`src/rtl/bus_timer_slave.sv`:
```
// Memory-mapped one-shot/periodic timer behind a strobe/ready slave bus.
// Each access completes WAIT_CYCLES wait states after being sampled, with a one-cycle bus_rdy_o pulse.
module bus_timer_slave #(
    parameter int BUS_ADD_WIDTH = 30,
    parameter int BUS_DAT_WIDTH = 32,
    parameter int WAIT_CYCLES   = 1
) (
    input  logic                     clk_i,
    input  logic                     rst_n_i,
    input  logic                     bus_cs_i,
    input  logic                     bus_as_i,
    input  logic                     bus_rw_i,
    input  logic [BUS_ADD_WIDTH-1:0] bus_addr_i,
    input  logic [BUS_DAT_WIDTH-1:0] bus_wr_data_i,
    output logic [BUS_DAT_WIDTH-1:0] bus_rd_data_o,
    output logic                     bus_rdy_o,
    output logic                     irq_o
);
    localparam logic [1:0] ADDR_CTRL   = 2'd0;
    localparam logic [1:0] ADDR_STAT   = 2'd1;
    localparam logic [1:0] ADDR_EXPIRE = 2'd2;
    localparam logic [1:0] ADDR_COUNT  = 2'd3;

    typedef enum logic [1:0] {
        ST_IDLE = 2'd0,
        ST_WAIT = 2'd1,
        ST_RDY  = 2'd2
    } state_t;

    state_t                   state_reg;
    logic [3:0]               wait_cnt_reg;
    logic [1:0]               addr_reg;
    logic                     rw_reg;
    logic [BUS_DAT_WIDTH-1:0] wr_data_reg;
    logic                     rdy_reg;
    logic [BUS_DAT_WIDTH-1:0] rd_buf_reg;

    logic                     start_reg;
    logic                     periodic_reg;
    logic                     expired_reg;
    logic [BUS_DAT_WIDTH-1:0] expire_reg;
    logic [BUS_DAT_WIDTH-1:0] count_reg;

    logic                     access;
    logic                     commit;
    logic                     commit_rw;
    logic [1:0]               commit_addr;
    logic [BUS_DAT_WIDTH-1:0] commit_data;
    logic [BUS_DAT_WIDTH-1:0] rd_value;
    logic                     wr_en;
    logic                     hit;
    logic                     addr_unused;

    assign addr_unused = ^bus_addr_i[BUS_ADD_WIDTH-1:2];
    assign access      = bus_cs_i & bus_as_i;
    assign hit         = start_reg && (count_reg == expire_reg);

    // With no wait states the commit happens on the sampling edge itself,
    // so the live bus inputs are used instead of the latched copies.
    always_comb begin
        commit      = 1'b0;
        commit_rw   = rw_reg;
        commit_addr = addr_reg;
        commit_data = wr_data_reg;
        case (state_reg)
            ST_IDLE: begin
                if (access && (WAIT_CYCLES == 0)) begin
                    commit      = 1'b1;
                    commit_rw   = bus_rw_i;
                    commit_addr = bus_addr_i[1:0];
                    commit_data = bus_wr_data_i;
                end
            end
            ST_WAIT: commit = access && (wait_cnt_reg == 4'd1);
            default: commit = 1'b0;
        endcase
    end

    assign wr_en = commit & ~commit_rw;

    always_comb begin
        rd_value = '0;
        case (commit_addr)
            ADDR_CTRL:   rd_value[1:0] = {periodic_reg, start_reg};
            ADDR_STAT:   rd_value[0]   = expired_reg;
            ADDR_EXPIRE: rd_value      = expire_reg;
            default:     rd_value      = count_reg;
        endcase
    end

    always_ff @(posedge clk_i or negedge rst_n_i) begin
        if (!rst_n_i) begin
            state_reg    <= ST_IDLE;
            wait_cnt_reg <= '0;
            addr_reg     <= '0;
            rw_reg       <= 1'b0;
            wr_data_reg  <= '0;
            rdy_reg      <= 1'b0;
            rd_buf_reg   <= '0;
        end else begin
            rdy_reg    <= commit;
            rd_buf_reg <= (commit && commit_rw) ? rd_value : '0;
            case (state_reg)
                ST_IDLE: begin
                    if (access) begin
                        addr_reg    <= bus_addr_i[1:0];
                        rw_reg      <= bus_rw_i;
                        wr_data_reg <= bus_wr_data_i;
                        if (WAIT_CYCLES == 0) begin
                            state_reg <= ST_RDY;
                        end else begin
                            state_reg    <= ST_WAIT;
                            wait_cnt_reg <= 4'(WAIT_CYCLES);
                        end
                    end
                end
                ST_WAIT: begin
                    if (!access) begin
                        state_reg    <= ST_IDLE;
                        wait_cnt_reg <= '0;
                    end else begin
                        wait_cnt_reg <= wait_cnt_reg - 4'd1;
                        if (wait_cnt_reg == 4'd1) begin
                            state_reg <= ST_RDY;
                        end
                    end
                end
                default: state_reg <= ST_IDLE;
            endcase
        end
    end

    // Bus writes are applied after the timer update so they win for CTRL/COUNT,
    // while an expiry is applied last so it wins over a STAT clear.
    always_ff @(posedge clk_i or negedge rst_n_i) begin
        if (!rst_n_i) begin
            start_reg    <= 1'b0;
            periodic_reg <= 1'b0;
            expired_reg  <= 1'b0;
            expire_reg   <= '0;
            count_reg    <= '0;
        end else begin
            if (start_reg) begin
                count_reg <= hit ? '0 : count_reg + BUS_DAT_WIDTH'(1);
            end
            if (hit && !periodic_reg) begin
                start_reg <= 1'b0;
            end
            if (wr_en) begin
                case (commit_addr)
                    ADDR_CTRL: begin
                        start_reg    <= commit_data[0];
                        periodic_reg <= commit_data[1];
                    end
                    ADDR_STAT: begin
                        if (commit_data[0]) expired_reg <= 1'b0;
                    end
                    ADDR_EXPIRE: expire_reg <= commit_data;
                    default:     count_reg  <= commit_data;
                endcase
            end
            if (hit) begin
                expired_reg <= 1'b1;
            end
        end
    end

    assign bus_rdy_o     = rdy_reg;
    assign bus_rd_data_o = rd_buf_reg;
    assign irq_o         = expired_reg;

endmodule

```
`config.mk`:
```
export PLATFORM = asap7
export DESIGN_NAME = bus_timer_slave
export DESIGN_NICKNAME = d
export VERILOG_FILES = /design/src/rtl/bus_timer_slave.sv
export SDC_FILE = /design/constraint.sdc
export NUM_CORES = 1
export LEC_CHECK = 0
export BUFFER_PORTS_ARGS = -buffer_cell BUFx2_ASAP7_75t_R
export CAP_MARGIN = 20
export CORE_AREA = 1.2 1.2 12.7 24.2
export CORNER = TC
export CTS_CLUSTER_DIAMETER = 50
export DETAILED_ROUTE_END_ITERATION = 8
export DIE_AREA = 0 0 13.9 25.4
export SYNTH_ARGS = -nofsm -noshare
export SYNTH_HDL_FRONTEND = slang
export SYNTH_SLANG_ARGS = --single-unit
```
`constraint.sdc`:
```
# times in ps, capacitances in fF
create_clock -name clk_i -period 480 [get_ports clk_i]
set_input_delay 48 -clock clk_i [delete_from_list [all_inputs] [get_ports clk_i]]
set_output_delay 48 -clock clk_i [all_outputs]
set_load 1 [all_outputs]
```
### Yosys cells after proc, flatten, opt, wreduce, memory -nomap -nowiden

Index checks and enable logic that the tools add are counted.

* input port bits: 67
* output and inout bits: 34
* logic and storage cells: 66
* register bits: 141

* muxes and demuxes: 23
* $add $sub $neg: 2
* equality and inequality tests: 7
* reductions and logical operators: 19
* bitwise logic cells: 3

Operator list (number)
* 32-bit 2-to-1 mux: 5
* 30-bit one-hot mux with 2 select lines: 1
* 32-bit by 1-bit adder with 32-bit output (second input constant): 1
* 32-bit equality test: 1
* 2-bit AND reduction: 5
* 1-bit 2-to-1 mux: 8
* 4-bit 2-to-1 mux: 2
* 4-bit one-hot mux with 2 select lines: 1
* 2-bit nonzero test: 4
* 2-bit 2-to-1 mux: 3
* 1-bit one-hot mux with 3 select lines: 2
* 2-bit by 1-bit equality test with 1-bit output (second input constant): 2
* 4-bit by 1-bit equality test with 1-bit output (second input constant): 1
* 1-bit logical AND: 4
* 2-bit logical NOT: 2
* 2-bit one-hot mux with 2 select lines: 1
* 4-bit by 1-bit subtractor with 4-bit output (second input constant): 1
* 3-bit != test (second input constant): 1
* 3-bit AND reduction: 1
* 3-bit OR reduction: 1
* 1-bit AND: 2
* 2-bit equality test (second input constant): 1
* 2-bit != test (second input constant): 1
* 2-bit OR reduction: 1
* other kinds (2): 2

### Depth between registers and ports, before layout

Gate-level depths: netlist of the first run.

* depth after elaboration: 6
* gate-level depth with buffers: 9
* mapped depth without buffers: 6

### Worst setup path after synthesis of the first run

Ideal clock, no wire load.

* path type: register to register
* start: register start_reg
* end: register count_reg[20]
* arrival time: 344.0 ps
* clock period less this slack: 371.1 ps
* cell stages (with the launch flop): 8
* path buffers: 1
* path slack: 108.9 ps
* cells stage by stage: DFFASRHQNx1 OR5x1 OR4x1 BUFx3 OR4x1 OR5x1 AO21x1 OAI22x1

* word-level cells in the longest chain between the ends: 5

RTL lines
* start: declaration: line 38 `logic start_reg;`
* start signal: assignment: line 152 `start_reg <= commit_data[0];`
* 1-bit logical AND: line 56 `assign hit = start_reg && (count_reg == expire_reg);`
* 32-bit 2-to-1 mux: line 144 `count_reg <= hit ? '0 : count_reg + BUS_DAT_WIDTH'(1);`
* 32-bit 2-to-1 mux (*): line 143 `if (start_reg) begin`
* 32-bit 2-to-1 mux: line 150 `case (commit_addr)`
* 32-bit 2-to-1 mux (*): line 149 `if (wr_en) begin`
* end signal: assignment: line 144
* end signal: assignment: line 159 `default: count_reg <= commit_data;`
* end: declaration: line 42 `logic [BUS_DAT_WIDTH-1:0] count_reg;`

Mark *: on every way between the ends. The rest lies on a longest branch, timed or not.
A chain may end at the register's enable or synchronous reset.

### Final worst setup path of the first run

* start: register count_reg[2]
* end: register count_reg[20]

* word-level cells in the longest chain between the ends: 6
* elaborated cells on any way between the ends: 7
* classes of those cells: add/sub: 1; eq/ne: 1; mux: 4; reduce/logical: 1

RTL lines (line)
* parallel branches: the longest is 2 deep, another holds 32-bit by 1-bit adder with 32-bit output
* 32-bit 2-to-1 mux (*): 144
* 32-bit 2-to-1 mux (*): 143
* 32-bit 2-to-1 mux: 150
* 32-bit 2-to-1 mux (*): 149

Every way passes the cells marked *.

==> flow_metrics.tcl, run 1 <==
set metrics [dict create \
    pwr-share-seq_pct 38.7 \
    gr-total-overflow 0 \
    clkPwrFrac_pct 37.9 \
    clkSinkCount 141 \
    cp-end-kind "flop" \
    place_hpwl_um 1500 \
    wl_m4_um 129 \
    drive_gt1_share_pct 30.5 \
    cts_tree "built" \
    drt-initial-drc-count 139 \
    hold_violations 1 \
    vdd_drop_max_mv 3.48 \
    insertion_delay_ps 81 \
    swShare_pct 30.5 \
    wl_m2_um 707 \
    cts_buffer_depth 2 \
    avgSynthCellArea_um2 0.155 \
    rsz0062_at_grt "false" \
    synth_top_cell_by_area "DFFASRHQNx1" \
    synthCells 664 \
    worst_pin_slew_ps 138 \
    area_delta_synth_final_pct 23.6 \
    switchingPower_mw 0.352 \
    place_congestion 0.549 \
    arrival_ps 462 \
    synth_area_leaders "DFFASRHQNx1 (52%), XNOR2x2 (7.2%), NAND2x1 (4.9%)" \
    status "complete, but fails checks" \
    grt_pass1_wl_um 3270 \
    routed_wl_um 2090 \
    violations "hold timing" \
    htreeDepth 4 \
    yosysSeqAreaShare_pct 52.1 \
    p_comb_share_pct 23.4 \
    cellLeakagePower_nw 93.1 \
    fp-row-count 84 \
    grt_pass1_vias 6086 \
    layout_common_cells "DFFASRHQNx1 (141), TIEHIx1 (141), BUFx2 (109), INVx1 (89), NAND2x1 (58)" \
    max_freq_mhz 2440 \
    routed-wl-m3_um 1190 \
    yosys_warnings 1 \
    drv_slew 0 \
    via_count 6617 \
    ant_nets 0 \
    first_pass_iters 4 \
    synth-seq-cells 141 \
    whs_ps -3.82 \
    chipHeight_um 25.4 \
    ys_types 26 \
    power.density_nw_per_um2 9110 \
    start_util_pct 39.5 \
    nets 972 \
    portBuffers 72 \
    root_buffer "BUFx8" \
    internal_power_mw 0.804 \
    fin_crit_sh_pct 85.3 \
    cp-start-kind "flop" \
    antennaDiodeCount 0 \
    grt_use_total_pct 7.54 \
    die_x_um 13.9 \
    path_max_fanout 11 \
    relSlewSlack_pct 57.0 \
    cts-resized-gates 0 \
    dpl_cell_area_um2 117 \
    async_reset_ff_share_pct 100 \
    die_area_um2 353 \
    crit_type "reg -> reg" \
    drc 0 \
    via_per_inst 6.11 \
    setup_viol 0 \
    maxCapViolCount 0 \
    ios 101 \
    syn_area_um2 103 \
    fin_skew_ps 9.44 \
    yosysTopAreaCellShare_pct 52.1 \
    cp_data_required_time_ps 532 \
    min_period_ps 410 \
    synth_top_flop_cell "DFFASRHQNx1" \
    wl_per_cell_um 1.93 \
    cts_made_buffers 17 \
    grt_max_degree 66 \
    clk_pin_slew_ps 12 \
    tns_ps 0 \
    coreArea_um2 260 \
    final_area_um2 127 \
    worstHoldPathType "in -> async" \
]
-- logic make-up (layout without fill, tap and decap cells) --
kind of cell,after synthesis,after routing,synth area share [%]
AO/OA/AOI/OAI,164,164,17.9
XOR/XNOR,46,46,7.19
buffers and inverters,127,238,6.53
flip-flops,141,141,52.1
other,1,141,0.0426
AND/OR/NAND/NOR,185,185,16.3
-- worst paths after layout --
kind	startpoint	endpoint	slack [ps]	cells past startpoint
worst min-delay path	rst_n_i	bus_rd_data_o[13]$_DFF_PN0_	-4	2
worst max register to register	count_reg[2]$_DFF_PN0_	count_reg[20]$_DFF_PN0_	70	6
worst min register to register	commit_data[6]$_DFFE_PN0P_	count_reg[6]$_DFF_PN0_	58	1
max in group asynchronous	rst_n_i	count_reg[31]$_DFF_PN0_	346	3
min in group clk_i	bus_wr_data_i[10]	commit_data[10]$_DFFE_PN0P_	6	3
worst max-delay path	count_reg[2]$_DFF_PN0_	count_reg[20]$_DFF_PN0_	70	6
-- layout make-up --
cell class                      instances  area [um2]
Inverter                               89        3.89
Sequential cell                       141        53.5
Multi-Input combinational cell        395        42.5
Clock buffer                           25        6.59
Timing Repair Buffer                  120        9.13
Tap cell                              168        4.90
Tie cell                              141        6.17
Clock inverter                          4       0.321
Fill cell                            1373         133
-- power by group through the flow --
stage | registers [mW] | clock network, mW | logic [mW]
after global routing | 0.454 | 0.455 | 0.284
after CTS | 0.448 | 0.443 | 0.271
after detailed placement | 0.453 | 0 | 0.264
after floorplan | 0.437 | 0 | 0.234
final | 0.447 | 0.438 | 0.271
after global placement | 0.452 | 0 | 0.263
-- Yosys cell counts (6+ instances only) --
cell type    instances
AND2x2              27
AND3x1               6
AND4x1              13
AO21x1              45
AO32x1               6
AOI21x1             24
BUFx2               35
DFFASRHQNx1        141
INVx1               89
NAND2x1             58
NOR2x1              40
OA211x2             37
OA21x2              16
OAI21x1             10
OAI22x1             22
OR3x1               20
OR4x1                9
XNOR2x2             46
-- metrics by stage --
stage               hold WS [ps]  setup WS [ps]  util (%)  cells  total power [mW]
finish                     -3.82           70.5      48.9   1083              1.16
global route                1.15           65.6      48.9   1083              1.19
CTS                         1.34           74.1      48.9   1083              1.16
detailed placement          61.7           80.8      45.2   1018             0.718
global placement            61.3           83.1      45.2   1018             0.715
floorplan                   26.8            109         -    804             0.671
-- critical path, cell delays in order, from the launching register on --
cell         delay (ps)
DFFASRHQNx1          77
OR5x1                67
OR4x1                80
OR4x1                60
OR5x1                55
AO21x1               26
OAI22x1              14
-- repair_timing --
item / 4_1_cts / 5_1_grt
hold buffers: 36 / 0
setup endpoints to repair: 0 / 0
hold endpoints to repair: 80 / 0
setup buffers: 0 / 0
-- per-layer routing --
metal | part of all wire, % | global-route usage (%)
M6 | 0 | 0
M7 | 0 | 0
M3 | 57 | 17.1
M4 | 6.2 | 2.17
M5 | 2.9 | 2.39
M2 | 34 | 14.8
No activity file was read; power rests on OpenSTA's default activity.
==> run 2: changes to the inputs <==
--- a/config.mk
+++ b/config.mk
@@ -12,6 +12,7 @@
 export CTS_CLUSTER_DIAMETER = 50
 export DETAILED_ROUTE_END_ITERATION = 8
 export DIE_AREA = 0 0 13.9 25.4
+export MAX_ROUTING_LAYER = M5
 export SYNTH_ARGS = -nofsm -noshare
 export SYNTH_HDL_FRONTEND = slang
 export SYNTH_SLANG_ARGS = --single-unit
==> flow_metrics.tcl, run 2 (synthesized netlist as in run 1, its figures left out) <==
set metrics [dict create \
    cp_num_buf_inv 0 \
    whs_ps 4.42 \
    max_freq_mhz 2410 \
    htreeDepth 4 \
    vdd_drop_max_mv 3.30 \
    maxCapViolCount 0 \
    worstHoldPathType "in -> reg" \
    area_delta_synth_final_pct 24.0 \
    cts-resized-gates 0 \
    setup_viol 0 \
    ios 101 \
    place_inst 1020 \
    gr-total-overflow 0 \
    dpl_cell_area_um2 118 \
    cts_made_buffers 17 \
    routed_wl_um 2080 \
    fp-row-count 84 \
    status "complete, no violations" \
    arrival_ps 465 \
    path_max_fanout 11 \
    ant_nets 0 \
    grt_use_total_pct 9.79 \
    coreArea_um2 260 \
    via_per_inst 6.08 \
    min_period_ps 415 \
    start_util_pct 39.5 \
    nets 974 \
    grt_pass1_vias 6300 \
    power.density_nw_per_um2 9140 \
    slowest_stage "OR4x1" \
    cp-start-kind "flop" \
    rsz0062_at_grt "false" \
    cp_data_required_time_ps 531 \
    wl_per_cell_um 1.91 \
    slowest_delay_ps 81 \
    via_count 6618 \
    drive_gt1_share_pct 30.9 \
    die_x_um 13.9 \
    die_area_um2 353 \
    cts_buffer_depth 2 \
    chipHeight_um 25.4 \
    relSlewSlack_pct 49.0 \
    cp-end-kind "flop" \
    critPathTopFamily "simple AND/OR/NAND/NOR gates" \
    final_area_um2 127 \
    crit_chain "OR5x1 -> OR4x1 -> OR4x1 -> OR5x1 -> AO21x1 -> OAI22x1" \
    tns_ps 0 \
    place_congestion 0.633 \
    cellLeakagePower_nw 93.7 \
    crit_type "reg -> reg" \
    final_cells 1088 \
    hold_violations 0 \
    portBuffers 72 \
    layout_common_cells "DFFASRHQNx1 (141), TIEHIx1 (141), BUFx2 (108), INVx1 (89), NAND2x1 (58)" \
    place_hpwl_um 1530 \
    insertion_delay_ps 81 \
    cts_tree "built" \
    fin_crit_sh_pct 86.4 \
    clkSinkCount 141 \
    clk_pin_slew_ps 13 \
    worst_pin_slew_ps 163 \
    grt_max_degree 69 \
    drc 0 \
    first_pass_iters 3 \
    fin_skew_ps 9.14 \
    root_buffer "BUFx8" \
    antennaDiodeCount 0 \
    drt-initial-drc-count 108 \
    drv_slew 0 \
    grt_pass1_wl_um 3270 \
]
==> run 2: path summary, 6_finish.rpt <==
| check | from | to | slack [ps] | depth (start not counted) |
|---|---|---|---|---|
| max reg2reg | count_reg[0]$_DFF_PN0_ | count_reg[20]$_DFF_PN0_ | 65 | 6 |
| min reg2reg | commit_data[4]$_DFFE_PN0P_ | count_reg[4]$_DFF_PN0_ | 57 | 1 |
| max in group asynchronous | rst_n_i | addr_reg[0]$_DFFE_PN0P_ | 348 | 3 |
| max | count_reg[0]$_DFF_PN0_ | count_reg[20]$_DFF_PN0_ | 65 | 6 |
| min in group asynchronous | rst_n_i | commit_data[14]$_DFFE_PN0P_ | 13 | 2 |
| min | bus_wr_data_i[30] | commit_data[30]$_DFFE_PN0P_ | 4 | 3 |
==> run 2: metrics by stage <==
step | setup WS (ps) | power [mW] | util [%]
finish | 65.4 | 1.16 | 49.0
global route | 59.3 | 1.20 | 49.0
CTS | 72.6 | 1.17 | 49.0
detailed placement | 80.1 | 0.718 | 45.3
global placement | 80.9 | 0.716 | 45.3
floorplan | 109 | 0.671 | -
==> run 2: power by group <==
group | switching (mW) | internal [mW] | total [mW] | leakage [nW]
registers | 0.0869 | 0.360 | 0.447 | 23.7
logic | 0.115 | 0.155 | 0.270 | 59.2
clock network | 0.165 | 0.281 | 0.446 | 10.8
==> run 2: area by class of cell <==
class                      count  area (um2)
inverter                      89        3.89
fill                        1417         132
clock buffer                  22        6.17
tap                          168        4.90
sequential                   141        53.5
multi-input combinational    395        42.5
timing repair buffer         122        9.30
clock inverter                10       0.948
tie                          141        6.17
==> run 2: worst register-to-register path, stage delays in order (launching register included) <==
cell and delay [ps]:
DFFASRHQNx1 77, OR5x1 68, OR4x1 81, OR4x1 63, OR5x1 54, AO21x1 26, OAI22x1 15
==> run 2: routing by layer <==
metal | routed length (um) | global-route usage, % | vias up
M7 | 0 | - | -
M6 | 0 | - | 0
M5 | 58 | 2.37 | 0
M4 | 93 | 1.86 | 42
M3 | 1210 | 17.5 | 224
M2 | 721 | 14.4 | 3799
M1 | - | - | 2553
==> run 2: what timing repair did <==
item	in CTS	in global routing
hold buffers	36	0
endpoints found under the hold margin	46	0
setup buffers	0	0
==> run 3: changes to the inputs <==
--- a/config.mk
+++ b/config.mk
@@ -7,12 +7,15 @@
 export LEC_CHECK = 0
 export BUFFER_PORTS_ARGS = -buffer_cell BUFx2_ASAP7_75t_R
 export CAP_MARGIN = 20
+export CELL_PAD_IN_SITES_DETAIL_PLACEMENT = 1
+export CELL_PAD_IN_SITES_GLOBAL_PLACEMENT = 1
 export CORE_AREA = 1.2 1.2 12.7 24.2
 export CORNER = TC
 export CTS_CLUSTER_DIAMETER = 50
 export DETAILED_ROUTE_END_ITERATION = 8
 export DIE_AREA = 0 0 13.9 25.4
 export MAX_ROUTING_LAYER = M5
+export PLACE_DENSITY_LB_ADDON = 0.1
 export SYNTH_ARGS = -nofsm -noshare
 export SYNTH_HDL_FRONTEND = slang
 export SYNTH_SLANG_ARGS = --single-unit
==> flow_metrics.tcl, run 3 (synthesized netlist as in run 1, its figures left out) <==
set metrics [dict create \
    post-cts-setup-buffers 0 \
    startpoint "count_reg[2]$_DFF_PN0_" \
    power.density_nw_per_um2 9300 \
    critPathTopFamily "simple AND/OR/NAND/NOR gates" \
    coreArea_um2 260 \
    ant_nets 0 \
    maxCapViolCount 0 \
    first_pass_iters 4 \
    crit_type "reg -> reg" \
    rsz0062_at_grt "false" \
    r2r-start "count_reg[2]$_DFF_PN0_" \
    hold_violations 0 \
    wl_m2_um 796 \
    worstHoldPathType "in -> reg" \
    fin_total_pwr_mw 1.18 \
    via_count 6801 \
    drv_slew 0 \
    cts_tree "built" \
    fp-row-count 84 \
    place_hpwl_um 1640 \
    nets 972 \
    chipHeight_um 25.4 \
    fin_crit_sh_pct 86.7 \
    cts_made_buffers 17 \
    place_inst 1016 \
    gr-total-overflow 0 \
    setup_viol 0 \
    max_freq_mhz 2400 \
    cts-resized-gates 0 \
    tns_ps 0 \
    path_max_fanout 11 \
    whs_ps 4.91 \
    layout_common_cells "DFFASRHQNx1 (141), TIEHIx1 (141), BUFx2 (110), INVx1 (89), NAND2x1 (58)" \
    place_congestion 0.624 \
    clk_pin_slew_ps 12 \
    drc 0 \
    routed-wl-m3_um 1360 \
    die_x_um 13.9 \
    ios 101 \
    slowest_stage "OR4x1" \
    arrival_ps 464 \
    place_ws_ps 74.4 \
    hold_buffers 38 \
    slowest_delay_ps 82 \
    final_cells 1084 \
    status "complete, no violations" \
    drt-initial-drc-count 143 \
    cellLeakagePower_nw 93.4 \
    grt_pass1_wl_um 3640 \
    grt_max_degree 114 \
    grt_pass1_vias 6768 \
    fin_util_pct 49.0 \
    worst_pin_slew_ps 279 \
    htreeDepth 4 \
    dpl_cell_area_um2 117 \
    worstHoldStart "bus_wr_data_i[1]" \
    cp_num_buf_inv 0 \
    start_util_pct 39.5 \
    cts_buffer_depth 2 \
    relSlewSlack_pct 12.8 \
    vdd_drop_max_mv 3.17 \
    wl_m4_um 102 \
    final_area_um2 127 \
    root_buffer "BUFx8" \
    via_per_inst 6.27 \
    wl_per_cell_um 2.14 \
    die_area_um2 353 \
    layout_setup_ws_ps 63.7 \
    routed_wl_um 2320 \
    clkSinkCount 141 \
    cp-end-kind "flop" \
    cp_data_required_time_ps 528 \
    min_period_ps 416 \
    portBuffers 72 \
    crit_chain "OR5x1 -> OR4x1 -> OR4x1 -> OR5x1 -> AO21x1 -> OAI22x1" \
    grt_use_total_pct 10.9 \
    area_delta_synth_final_pct 23.9 \
    antennaDiodeCount 0 \
    cp-start-kind "flop" \
    insertion_delay_ps 82 \
    drive_gt1_share_pct 30.6 \
    fin_skew_ps 9.20 \
]
run 3: changes by cell type in the layout (fill, tap and decap cells not counted), sizes merged:
cell,before,now
INV,99,92
BUF,144,147
run 3: final cells by class:
type / instances / area (um2)
flip-flops and latches: 141 / 53.5
clock buffers: 27 / 7.07
clock inverters: 3 / 0.219
repair buffers: 120 / 9.04
well taps: 168 / 4.90
inverters: 89 / 3.89
tie cells: 141 / 6.17
multi-input cells: 395 / 42.5
fillers: 1694 / 132
run 3: final timing paths:
path | end | slack [ps] | cells past startpoint
min | commit_data[1]$_DFFE_PN0P_ | 5 | 3
max in group asynchronous | commit_data[8]$_DFFE_PN0P_ | 367 | 3
min in group asynchronous | bus_rd_data_o[25]$_DFF_PN0_ | 11 | 3
max reg2reg | count_reg[20]$_DFF_PN0_ | 64 | 6
min reg2reg | count_reg[22]$_DFF_PN0_ | 60 | 1
max | count_reg[20]$_DFF_PN0_ | 64 | 6
run 3: routing by layer:
metal	global-route usage [%]	part of all wire [%]
M6	-	0
M4	1.99	4.4
M5	2.64	2.6
M3	19.7	59
M2	15.9	34
M7	-	0
run 3: power by group:
group / leakage (nW) / internal, mW / total (mW) / switching (mW)
Combinational: 58.5 / 0.155 / 0.275 / 0.120
Sequential: 23.7 / 0.360 / 0.448 / 0.0877
Clock: 11.1 / 0.308 / 0.459 / 0.151
run 3: worst register-to-register path: stages (launching register included):
cell	delay, ps
DFFASRHQNx1	77
OR5x1	69
OR4x1	83
OR4x1	62
OR5x1	54
AO21x1	25
OAI22x1	14
